===== src/rtl/multicycle_ctrl_pkg.sv =====
// Shared types and opcode constants for the 3BC multi-cycle control unit.
package multicycle_ctrl_pkg;

    localparam logic [3:0] kSTR = 4'b0111;
    localparam logic [3:0] kLDR = 4'b1100;
    localparam logic [3:0] kLDI = 4'b1101;
    localparam logic [3:0] kBR  = 4'b1110;
    localparam logic [3:0] kNOP = 4'b1111;

    typedef enum logic [2:0] {
        IDLE   = 3'd0,
        FETCH  = 3'd1,
        DECODE = 3'd2,
        EXEC   = 3'd3,
        MEM    = 3'd4,
        WB     = 3'd5,
        HALT   = 3'd6
    } ctrl_state_t;

    typedef enum logic [1:0] {
        LD_IMM = 2'b00,
        LD_MEM = 2'b01,
        LD_ALU = 2'b10
    } reg_load_t;

    typedef struct packed {
        logic alu;
        logic ldi;
        logic ldr;
        logic str;
        logic br;
        logic nop;
        logic halt;
    } instr_class_t;

    function automatic logic is_alu_op(input logic [3:0] op);
        return (op <= 4'd6) || ((op >= 4'd8) && (op <= 4'd11));
    endfunction

endpackage


===== src/rtl/multicycle_ctrl_decode.sv =====
// Combinational one-hot classification of the latched instruction register.
module multicycle_ctrl_decode
    import multicycle_ctrl_pkg::*;
#(
    parameter int IW  = 9,
    parameter int OPW = 4
) (
    input  logic [IW-1:0] ir_i,
    output instr_class_t  cls_o
);

    logic [OPW-1:0] opcode_s;
    instr_class_t   cls_s;

    assign opcode_s = ir_i[IW-1 -: OPW];

    // HALT is the all-ones word and takes priority over the NOP opcode class
    always_comb begin
        cls_s = '0;
        if (&ir_i) begin
            cls_s.halt = 1'b1;
        end else begin
            case (opcode_s)
                kSTR:    cls_s.str = 1'b1;
                kLDR:    cls_s.ldr = 1'b1;
                kLDI:    cls_s.ldi = 1'b1;
                kBR:     cls_s.br  = 1'b1;
                kNOP:    cls_s.nop = 1'b1;
                default: cls_s.alu = is_alu_op(opcode_s);
            endcase
        end
    end

    assign cls_o = cls_s;

endmodule


===== src/rtl/multicycle_ctrl.sv =====
// Multi-cycle control FSM for the 3BC processor (FETCH/DECODE/EXEC/MEM/WB).
// Optional performance counters are built when CTRL_PERF_CNT_EN is defined.
module multicycle_ctrl
    import multicycle_ctrl_pkg::*;
#(
    parameter int IW      = 9,
    parameter int OPW     = 4,
    parameter int MEM_LAT = 1,
    parameter int CNT_W   = 16
) (
    input  logic          Clk,
    input  logic          Reset_n,
    input  logic          Start,
    input  logic [IW-1:0] Instruction,
    input  logic          Zero,
    output logic          PcEn,
    output logic          Jump,
    output logic          RegWrEn,
    output logic [1:0]    RegLoadType,
    output logic          MemRdEn,
    output logic          StoreInst,
    output logic          Busy,
    output logic          Ack
`ifdef CTRL_PERF_CNT_EN
    ,
    output logic [CNT_W-1:0] CycleCount,
    output logic [CNT_W-1:0] InstrCount
`endif
);

    localparam int LAT_W = (MEM_LAT > 1) ? $clog2(MEM_LAT) : 1;
    localparam logic [LAT_W-1:0] LAT_LAST = LAT_W'(MEM_LAT - 1);

    if (MEM_LAT < 1) begin : g_bad_mem_lat
        $error("multicycle_ctrl: MEM_LAT must be at least 1");
    end
    if (CNT_W < 1) begin : g_bad_cnt_w
        $error("multicycle_ctrl: CNT_W must be at least 1");
    end

    ctrl_state_t      state_q;
    logic [IW-1:0]    ir_q;
    logic [LAT_W-1:0] lat_q;
    instr_class_t     cls_s;

    logic      pc_en_q;
    logic      br_q;
    logic      reg_wr_q;
    reg_load_t load_q;
    logic      mem_rd_q;
    logic      store_q;
    logic      busy_q;
    logic      ack_q;

    multicycle_ctrl_decode #(
        .IW  (IW),
        .OPW (OPW)
    ) u_ctrl_decode (
        .ir_i  (ir_q),
        .cls_o (cls_s)
    );

    // State sequencing; each output register is loaded with the value for the state being entered
    always_ff @(posedge Clk or negedge Reset_n) begin
        if (!Reset_n) begin
            state_q  <= IDLE;
            ir_q     <= '0;
            lat_q    <= '0;
            pc_en_q  <= 1'b0;
            br_q     <= 1'b0;
            reg_wr_q <= 1'b0;
            load_q   <= LD_ALU;
            mem_rd_q <= 1'b0;
            store_q  <= 1'b0;
            busy_q   <= 1'b0;
            ack_q    <= 1'b0;
        end else begin
            pc_en_q  <= 1'b0;
            br_q     <= 1'b0;
            reg_wr_q <= 1'b0;
            load_q   <= LD_ALU;
            mem_rd_q <= 1'b0;
            store_q  <= 1'b0;
            busy_q   <= 1'b1;
            ack_q    <= 1'b0;
            case (state_q)
                IDLE: begin
                    if (Start) begin
                        state_q <= FETCH;
                    end else begin
                        state_q <= IDLE;
                        busy_q  <= 1'b0;
                    end
                end
                FETCH: begin
                    ir_q    <= Instruction;
                    state_q <= DECODE;
                end
                DECODE: begin
                    lat_q <= '0;
                    if (cls_s.halt) begin
                        state_q <= HALT;
                        busy_q  <= 1'b0;
                        ack_q   <= 1'b1;
                    end else if (cls_s.ldr) begin
                        state_q  <= MEM;
                        mem_rd_q <= 1'b1;
                    end else if (cls_s.str) begin
                        state_q <= MEM;
                        store_q <= 1'b1;
                        pc_en_q <= 1'b1;
                    end else begin
                        state_q  <= EXEC;
                        pc_en_q  <= cls_s.alu | cls_s.ldi | cls_s.br | cls_s.nop;
                        reg_wr_q <= cls_s.alu | cls_s.ldi;
                        load_q   <= cls_s.ldi ? LD_IMM : LD_ALU;
                        br_q     <= cls_s.br;
                    end
                end
                EXEC: begin
                    state_q <= FETCH;
                end
                MEM: begin
                    if (cls_s.ldr && (lat_q != LAT_LAST)) begin
                        state_q  <= MEM;
                        lat_q    <= lat_q + LAT_W'(1);
                        mem_rd_q <= 1'b1;
                    end else if (cls_s.ldr) begin
                        state_q  <= WB;
                        lat_q    <= '0;
                        reg_wr_q <= 1'b1;
                        load_q   <= LD_MEM;
                        pc_en_q  <= 1'b1;
                    end else begin
                        state_q <= FETCH;
                    end
                end
                WB: begin
                    state_q <= FETCH;
                end
                HALT: begin
                    busy_q <= 1'b0;
                    if (Start) begin
                        state_q <= HALT;
                        ack_q   <= 1'b1;
                    end else begin
                        state_q <= IDLE;
                    end
                end
                default: begin
                    state_q <= IDLE;
                    busy_q  <= 1'b0;
                end
            endcase
        end
    end

    // Zero is only valid during the branch's EXEC cycle, so Jump samples it live
    assign Jump        = br_q & Zero;
    assign PcEn        = pc_en_q;
    assign RegWrEn     = reg_wr_q;
    assign RegLoadType = load_q;
    assign MemRdEn     = mem_rd_q;
    assign StoreInst   = store_q;
    assign Busy        = busy_q;
    assign Ack         = ack_q;

`ifdef CTRL_PERF_CNT_EN
    logic [CNT_W-1:0] cycle_cnt_q;
    logic [CNT_W-1:0] cycle_cnt_d;
    logic [CNT_W-1:0] instr_cnt_q;
    logic [CNT_W-1:0] instr_cnt_d;
    logic             start_clr_s;
    logic             halt_entry_s;

    // Saturating counters, cleared when a new program run leaves IDLE
    always_comb begin
        start_clr_s  = (state_q == IDLE) && Start;
        halt_entry_s = (state_q == DECODE) && cls_s.halt;
        cycle_cnt_d  = cycle_cnt_q;
        instr_cnt_d  = instr_cnt_q;
        if (start_clr_s) begin
            cycle_cnt_d = '0;
            instr_cnt_d = '0;
        end else begin
            if (busy_q && !(&cycle_cnt_q)) begin
                cycle_cnt_d = cycle_cnt_q + CNT_W'(1);
            end else begin
                cycle_cnt_d = cycle_cnt_q;
            end
            if ((pc_en_q || halt_entry_s) && !(&instr_cnt_q)) begin
                instr_cnt_d = instr_cnt_q + CNT_W'(1);
            end else begin
                instr_cnt_d = instr_cnt_q;
            end
        end
    end

    // Counter state registers
    always_ff @(posedge Clk or negedge Reset_n) begin
        if (!Reset_n) begin
            cycle_cnt_q <= '0;
            instr_cnt_q <= '0;
        end else begin
            cycle_cnt_q <= cycle_cnt_d;
            instr_cnt_q <= instr_cnt_d;
        end
    end

    assign CycleCount = cycle_cnt_q;
    assign InstrCount = instr_cnt_q;
`endif

endmodule

===== config.mk =====
export PLATFORM = ihp-sg13g2
export DESIGN_NAME = multicycle_ctrl
export DESIGN_NICKNAME = d
export VERILOG_FILES = /design/src/rtl/multicycle_ctrl_pkg.sv /design/src/rtl/multicycle_ctrl_decode.sv /design/src/rtl/multicycle_ctrl.sv
export SDC_FILE = /design/constraint.sdc
export NUM_CORES = 1
export LEC_CHECK = 0
export BUFFER_PORTS_ARGS = -buffer_cell sg13g2_buf_2
export CAP_MARGIN = 15
export CELL_PAD_IN_SITES_DETAIL_PLACEMENT = 1
export CELL_PAD_IN_SITES_GLOBAL_PLACEMENT = 1
export CORE_AREA = 18 18 81 84
export CTS_BUF_LIST = sg13g2_buf_8
export CTS_CLUSTER_SIZE = 6
export DETAILED_ROUTE_END_ITERATION = 7
export DIE_AREA = 0 0 99 102
export PLACE_DENSITY = 0.86
export REMOVE_ABC_BUFFERS = 1
export SLEW_MARGIN = 40
export SYNTH_ARGS = -nofsm -noshare
export SYNTH_HDL_FRONTEND = slang
export SYNTH_SLANG_ARGS = --single-unit

===== constraint.sdc =====
create_clock -name Clk -period 3.2 [get_ports Clk]
set_clock_uncertainty 0.2 [all_clocks]
set_input_delay 0.32 -clock Clk [delete_from_list [all_inputs] [get_ports Clk]]
set_output_delay 0.32 -clock Clk [all_outputs]
set_load 0.01 [all_outputs]

**Word-level counts from Yosys, hierarchy flattened**

Cells that the tools add are included.

- Register bits: 22
- Bits in read-only memories: 0
- Bits of input ports: 13
- Output and inout port bits: 9
- Bits in latches: 0
- Memory bits (writable): 0
- Memories: 0

- $mul: 0
- Reduce and logical (&&, ||, !) cells: 10
- $lt $le $gt $ge: 3
- Div/mod/pow operators: 0
- Add/subtract/negate cells: 1
- Equality and inequality tests: 12
- Bitwise gates (word level): 4
- Muxes and demuxes: 52
- Shift operators: 0

Operators with widths:

| operator | number |
|---|---|
| $mux W1 | 31 |
| $mux W3 | 6 |
| $pmux W3 S6 | 1 |
| $eq A4 B4 Y1 const B | 4 |
| $mux W2 | 6 |
| $pmux W1 S2 | 5 |
| $eq A3 B3 Y1 const B | 3 |
| $reduce_and A9 Y1 | 1 |
| $eq A3 B2 Y1 const B | 2 |
| $mux W6 | 1 |
| $reduce_or A5 Y1 | 1 |
| $eq A4 B3 Y1 const B | 1 |
| $ge A4 B4 Y1 const B | 1 |
| $le A4 B3 Y1 const B | 1 |
| $le A4 B4 Y1 const B | 1 |
| $pmux W2 S2 | 1 |
| $reduce_or A4 Y1 | 1 |
| $eq A3 B1 Y1 const B | 1 |
| $logic_not A3 Y1 | 1 |
| $ne A3 B3 Y1 const B | 1 |
| $or A1 B1 Y1 | 3 |
| $pmux W1 S3 | 1 |
| $logic_and A1 B1 Y1 | 2 |
| $reduce_and A2 Y1 | 1 |
| other kinds (5) | 5 |

**Depth between registers and ports, before layout**

Gate-level depths: netlist of the first run.

- Depth after elaboration: 12
- Mapped depth: 5

**Modules after synthesis**

From an unflattened synthesis of the first run, not the netlist that was laid out.

- Cells, all modules: 89
- Area total of the unflattened synthesis: 1750.9 um^2

By module, submodules not included:

| module | sequential area each (um^2) | area an instance (um^2) | cells an instance | times used |
|---|---|---|---|---|
| multicycle_ctrl | 1028.8 | 1613.0 | 74 | 1 |
| multicycle_ctrl_decode | 0.0 | 137.9 | 15 | 1 |

**Worst setup path after synthesis of the first run**

OpenSTA, ideal clock, no wires.

- Kind: register to register
- Start: reg ir_q[6]
- End: reg state_q[2]
- Setup slack: 2.189 ns
- Data arrival time: 0.683 ns
- Stages on the path, launching flop included: 5
- Path through: dfrbpq_1 > nand3_1 > or3_1 > and3_1 > o21ai_1

- Longest elaborated chain between the ends: 7
- Elaborated cells on any way between the ends: 14
- Classes of those cells: eq/ne (2); mux (10); reduce/logical (2)

Ends and longest elaborated chain:

| what | line | RTL |
|---|---|---|
| start: declaration | multicycle_ctrl.sv:42 | `logic [IW-1:0] ir_q;` |
| start signal: assignment | multicycle_ctrl.sv:96 | `ir_q <= Instruction;` |
| $eq A4 B3 Y1 | multicycle_ctrl_decode.sv:23 | `case (opcode_s)` |
| $mux W1 | multicycle_ctrl_decode.sv:23 |  |
| $mux W6 | multicycle_ctrl_decode.sv:20 | `if (&ir_i) begin` |
| $mux W3 | multicycle_ctrl.sv:108 | `end else if (cls_s.str) begin` |
| $mux W3 | multicycle_ctrl.sv:105 | `end else if (cls_s.ldr) begin` |
| $mux W3 | multicycle_ctrl.sv:101 | `if (cls_s.halt) begin` |
| $pmux W3 S6 * | multicycle_ctrl.sv:86 | `case (state_q)` |
| end signal: assignment | multicycle_ctrl.sv:102 | `state_q <= HALT;` |
| end signal: assignment | multicycle_ctrl.sv:106 | `state_q <= MEM;` |
| end signal: assignment | multicycle_ctrl.sv:109 | `state_q <= MEM;` |
| end: declaration | multicycle_ctrl.sv:41 | `ctrl_state_t state_q;` |

Mark *: on every way between the ends. The rest lies on a longest branch, timed or not.
A chain may end at the register's enable or synchronous reset.

**Worst setup path after layout of the first run**

- Start: reg state_q[2]
- End: reg ir_q[6]

- Longest elaborated chain between the ends: 1

Ends and longest elaborated chain:

| what | line | RTL |
|---|---|---|
| start signal: assignment | multicycle_ctrl.sv:66 | `state_q <= IDLE;` |
| start signal: assignment | multicycle_ctrl.sv:89 | `state_q <= FETCH;` |
| start signal: assignment | multicycle_ctrl.sv:91 | `state_q <= IDLE;` |
| $eq A3 B1 Y1 | multicycle_ctrl.sv:86 |  |

Every way passes these cells.

==> qor.yml, run 1 <==
status: "completed"
path_max_fanout: 8
tritoncts.num_buffers: 5
yosys_register_bits: 21
report.final.setup_viol: 0
clock_path_buffers: 2
most_frequent_cells_in_the_layout: "sg13g2_dfrbpq_1 (21), sg13g2_buf_2 (21), sg13g2_nand2_1 (8), sg13g2_mux2_1 (8), sg13g2_and2_1 (7)"
grt_first_pass_wirelength_um: 4665
post_cts_hold_fix_bufs: 0
critPathKind: "reg -> reg"
grt_setup_unrepaired: "false"
placementRows: 17
grt_util_all_layers: 0.04579
netlist.area_leader.share: 0.6197
maxSlewViolCount: 0
antenna-diode-count: 0
cts_post_setup_buffers_inserted: 0
cts.repair.resized: 0
clk-insertion-delay-late_ps: 140
total_number_of_vias: 639
synth.distinct_cells: 20
setup.worst_path.end_class: "register"
antenna_left: 0
cts_num_sinks: 21
detailedRoute.firstPassIterationCount: 3
yosys_warnings: 1
internal_uw: 721.9
dp.final_hpwl_um: 2209
top_level_ports: 22
power_switching_uw: 205.7
hold_path.class: "reg -> reg"
layout-drive-gt1-share: 0.2411
n_tap_cell: 0
finalWorstPathRequiredPeriod_ps: 1251
synth-main-ff-cell: "sg13g2_dfrbpq_1"
die-area_um2: 10100
fillerInstances: 268
power_frac_seq: 0.578
combPwrFrac: 0.227
design.core.area_um2: 4010
leakage_uw: 0.1283
die_w_um: 99
die_height_um: 102
dr.first_iter.drc_count: 30
grt_start_max_net_pins: 9
finalCoreUtilization: 0.4950
fanout_violations: 0
critical_path_required_ps: 3020
route.final.wire_length_um: 2845
cp.arrival_ps: 1080
yosys-top-cells-area: "sg13g2_dfrbpq_1 (62%), sg13g2_mux2_1 (8.7%), sg13g2_and2_1 (3.8%), sg13g2_nand2_1 (3.5%), sg13g2_nand3_1 (2.7%)"
transition_time_of_the_tightest_slew_check_pin_ps: 232.9
clk_transition_reported_paths_ps: 30
synth_top_area_cell: "sg13g2_dfrbpq_1"
synth_sequential_area_ratio: 0.6197
totalNegativeSetupSlack_ps: 0
power-per-cell-area_nw_per_um2: 467.4
timing.fmax_ghz: 0.7991
final_net_count: 124
clkPwrFrac: 0.195
worstSetupStartpointType: "register"
route.detailed.drc: 0
switching_share: 0.2218
synth_area_per_cell_um2: 20.50
detail_route.wl_per_cell_um: 25.40
irDropWorstVdd_uv: 2272
area_growth_from_synthesis_to_final_layout_pct: 19.56
post_drt_via_cell_ratio: 5.705
fin_crit_sh: 0.3911
cts_tree: "done"
worst_slew_margin_rel: 0.9071
finalWeightedCongestion: 0.5323
cts-htree-levels: 2
grt-ovfl-total: 0
initial_antenna_violation_count: 0
synth_area_um2: 1660
ctsRootBufferMaster: "sg13g2_buf_8"
port-buffer-count: 21
initial_core_util: 0.4140
maxCapViolations: 0
finalHoldViolations: 0
grt_pass1_vias: 704
syn_inst: 81
routing by layer:
| layer | wire [um] | track usage | vias to the layer above |
|---|---|---|---|
| Metal3 | 1211 | 0.06763 | 4 |
| Metal2 | 1627 | 0.1208 | 277 |
| Metal1 | - | - | 358 |
| Metal4 | 6 | 0 | 0 |
| Metal5 | 0 | 0 | - |
Yosys cell counts (3+ instances only):
| cell | count |
|---|---|
| sg13g2_dfrbpq_1 | 21 |
| sg13g2_mux2_1 | 8 |
| sg13g2_nand2_1 | 8 |
| sg13g2_and2_1 | 7 |
| sg13g2_nand3_1 | 5 |
| sg13g2_nor2b_1 | 5 |
| sg13g2_o21ai_1 | 5 |
| sg13g2_inv_1 | 3 |
| sg13g2_nor2_1 | 3 |
power by group through the flow:
stage,Clock [uW],Combinational [uW],Sequential (uW)
2_1_floorplan,0,152,528
3_3_place_gp,0,204,536
3_5_place_dp,0,211,538
4_1_cts,186,213,536
5_1_grt,196,233,546
6_report,181,210,536
final cells by class:
cell class / count / area (um2) / area share
clock buffers: 5 / 117.9 / 0.05942
multi-input cells: 55 / 586.1 / 0.2952
clock inverters: 3 / 16.33 / 0.008227
inverters: 3 / 16.33 / 0.008227
repair buffers: 25 / 219.5 / 0.1106
flip-flops and latches: 21 / 1029 / 0.5183
stage by stage:
stage	cells	hold slack, ps	worst slack, ps	total power (uW)	cell area [um2]
detailed placement	104	112.8	1910	749.3	1851
CTS	112	119.8	1936	935.0	1985
global placement	104	114.5	1948	740.1	1851
floorplan	79	77.40	2118	679.9	1631
global route	112	136.8	1871	975.7	1985
finish	112	116.1	1949	927.8	1985
registers in the layout, indices dropped and copies added (netlist names):
signal,cells
Ack,1
StoreInst,1
RegWrEn,1
PcEn,1
br_q,1
RegLoadType,2
ir_q,9
state_q,3
Busy,1
MemRdEn,1
worst max-delay path, cell delays in order, from the launching register on:
cell             delay (ps)
sg13g2_dfrbpq_1         220
sg13g2_buf_1            140
sg13g2_nor2_1            60
sg13g2_nand2_1           80
sg13g2_buf_1            210
sg13g2_mux2_2           220
logic make-up (layout without fill, tap and decap cells):
kind of cell | after synthesis | count (layout) | synth area share
muxes | 9 | 9 | 0.09946
DFF | 21 | 21 | 0.6197
buffers and inverters | 5 | 36 | 0.02732
and+or+nand+nor | 37 | 37 | 0.1989
AOI/OAI and AO/OA | 9 | 9 | 0.05460
final timing paths:
path                       startpoint  endpoint  slack [ps]  cells after the start
max in group asynchronous     Reset_n      Busy        2060                      3
setup / recovery           state_q[2]   ir_q[6]        1950                      5
min in group asynchronous     Reset_n   ir_q[3]         210                      1
hold / removal                ir_q[4]   ir_q[4]         120                      1
setup reg to reg           state_q[2]   ir_q[6]        1950                      5
hold reg to reg               ir_q[4]   ir_q[4]         120                      1
(Power assumes the default switching activity.)
==> run 2, diff against run 1 <==
==> constraint.sdc (replaced) <==
create_clock -name Clk -period 1.2 [get_ports Clk]
set_clock_uncertainty 0.2 [all_clocks]
set_input_delay 0.12 -clock Clk [delete_from_list [all_inputs] [get_ports Clk]]
set_output_delay 0.12 -clock Clk [all_outputs]
set_load 0.01 [all_outputs]
==> run 2 against run 1 <==
  * Sequential power rose to 2.6 times the previous value
  * Utilization up 5.4 points
  * Highest routed layer unchanged
  * Total power rose to 2.8 times the previous value
  * Fmax up 8.2%
  * Flip-flop and latch count unchanged
  * Die area unchanged
==> qor.yml, run 2 (synthesized netlist as in run 1, its figures left out) <==
status: "completed"
grt_pass1_vias: 784
layout-drive-gt1-share: 0.2266
cts_tree: "done"
clkPwrFrac: 0.193
grt_first_pass_wirelength_um: 5119
route.detailed.drc: 0
maxSlewViolCount: 0
area_growth_from_synthesis_to_final_layout_pct: 32.57
finalHoldViolations: 0
total_number_of_vias: 711
top_level_ports: 22
route.final.wire_length_um: 3123
leakage_uw: 0.1194
path_max_fanout: 7
largest-register: "ir_q"
fillerInstances: 250
area_of_the_multi_input_gates_um2: 586.1
finalWeightedCongestion: 0.5321
most_frequent_cells_in_the_layout: "sg13g2_buf_2 (21), sg13g2_dfrbpq_1 (20), sg13g2_dlygate4sd3_1 (10)"
finalWorstPathRequiredPeriod_ps: 1156
cts_num_sinks: 21
grt-ovfl-total: 0
power_frac_seq: 0.553
placementRows: 17
grt_start_max_net_pins: 9
beginning_of_the_critical_path: "ir_q[5]"
grt_util_all_layers: 0.05048
ctsRootBufferMaster: "sg13g2_buf_8"
timing.rr.start: "ir_q[5]"
clk-insertion-delay-late_ps: 140
hold_path_end: "Busy"
antenna-diode-count: 0
clk_transition_reported_paths_ps: 30
maxCapViolations: 0
initial_core_util: 0.4140
detailedRoute.firstPassIterationCount: 4
tritoncts.num_buffers: 5
worstSetupStartpointType: "register"
combPwrFrac: 0.253
largest_stage_delay_on_the_critical_path_ps: 210
hold_path.startpoint: "Start"
setup.worst_path.end_class: "register"
post_drt_via_cell_ratio: 5.555
ff2ff_path_depth: 4
critical_path_required_ps: 970
die_w_um: 99
hold_depth: 3
fin_worst_hold_slack_ps: 28.49
switching_share: 0.2301
cts-htree-levels: 2
power_switching_uw: 591.8
n_tap_cell: 0
dp.final_hpwl_um: 2420
initial_antenna_violation_count: 0
report.final.setup_viol: 0
fanout_violations: 0
design.core.area_um2: 4010
detail_route.wl_per_cell_um: 24.40
internal_uw: 1980
worstReg2RegEnd: "state_q[0]"
timing.fmax_ghz: 0.8649
dr.first_iter.drc_count: 43
most_common_cell_after_layout_fill_and_taps_aside: "sg13g2_buf_2"
die-area_um2: 10100
port-buffer-count: 21
power-per-cell-area_nw_per_um2: 1169
fin_crit_sh: 0.9635
regArea_um2: 1031
finalCoreUtilization: 0.5489
worst_slew_margin_rel: 0.9158
largest_reg_flops: 9
regToRegSetupSlack_ps: 40
transition_time_of_the_tightest_slew_check_pin_ps: 211.2
die_height_um: 102
final_net_count: 140
clock_path_buffers: 2
hold_path.class: "in -> reg"
antenna_left: 0
critPathKind: "reg -> reg"
path_cells: "nor2b_1 > a22oi_1 > nand2_1 > a221oi_1"
crit_slowest_cell: "sg13g2_dfrbpq_2"
cp.arrival_ps: 930
irDropWorstVdd_uv: 6800
[run 2: layout make-up]
| cell class | count | area share |
|---|---|---|
| inverter | 3 | 0.007420 |
| clock inverter | 3 | 0.007420 |
| clock buffer | 5 | 0.05359 |
| multi-input combinational | 55 | 0.2663 |
| sequential | 21 | 0.4683 |
| timing repair buffer | 41 | 0.1970 |
[run 2: layer usage]
layer	wire length, um	part of all wire	up-vias	track usage
Metal5	0	0	-	0
Metal4	62	0.020	0	0
Metal3	1261	0.40	11	0.06912
Metal2	1800	0.58	311	0.1401
Metal1	-	-	389	-
[run 2: power by group through the flow]
stage | registers (uW) | logic (uW) | clock network (uW)
floorplan | 1410 | 406 | 0
global placement | 1420 | 586 | 0
detailed placement | 1430 | 616 | 0
CTS | 1420 | 638 | 504
global route | 1450 | 721 | 542
finish | 1420 | 652 | 497
[run 2: worst max path at each step]
stage	depth (start not counted)	to	slack, ps
floorplan	3	ir_q[6]	120
global placement	4	state_q[0]	110
detailed placement	4	state_q[0]	30
CTS	4	state_q[0]	20
global route	4	state_q[0]	-3
finish	4	state_q[0]	40
[run 2: critical path: cells and delay by family (launching register included)]
family	cells	cell delay, ps
and+or+nand+nor	2	190
DFF	1	210
AOI/OAI and AO/OA	2	380
[run 2: through the flow]
step | setup TNS (ps) | setup WS [ps] | instance area [um2] | power [uW] | instances
2_1_floorplan | 0 | 117.6 | 1631 | 1813 | 79
3_3_place_gp | 0 | 109.4 | 1887 | 2003 | 108
3_5_place_dp | 0 | 31.67 | 1887 | 2046 | 108
4_1_cts | 0 | 20.63 | 2185 | 2565 | 126
5_1_grt | -2.845 | -2.845 | 2201 | 2714 | 128
6_report | 0 | 43.74 | 2201 | 2572 | 128
[run 2: repair_timing]
action	CTS	global route
endpoints found under the setup margin	0	1
hold buffers	10	0
resized for setup	0	1
endpoints found under the hold margin	11	0
setup buffers	0	2
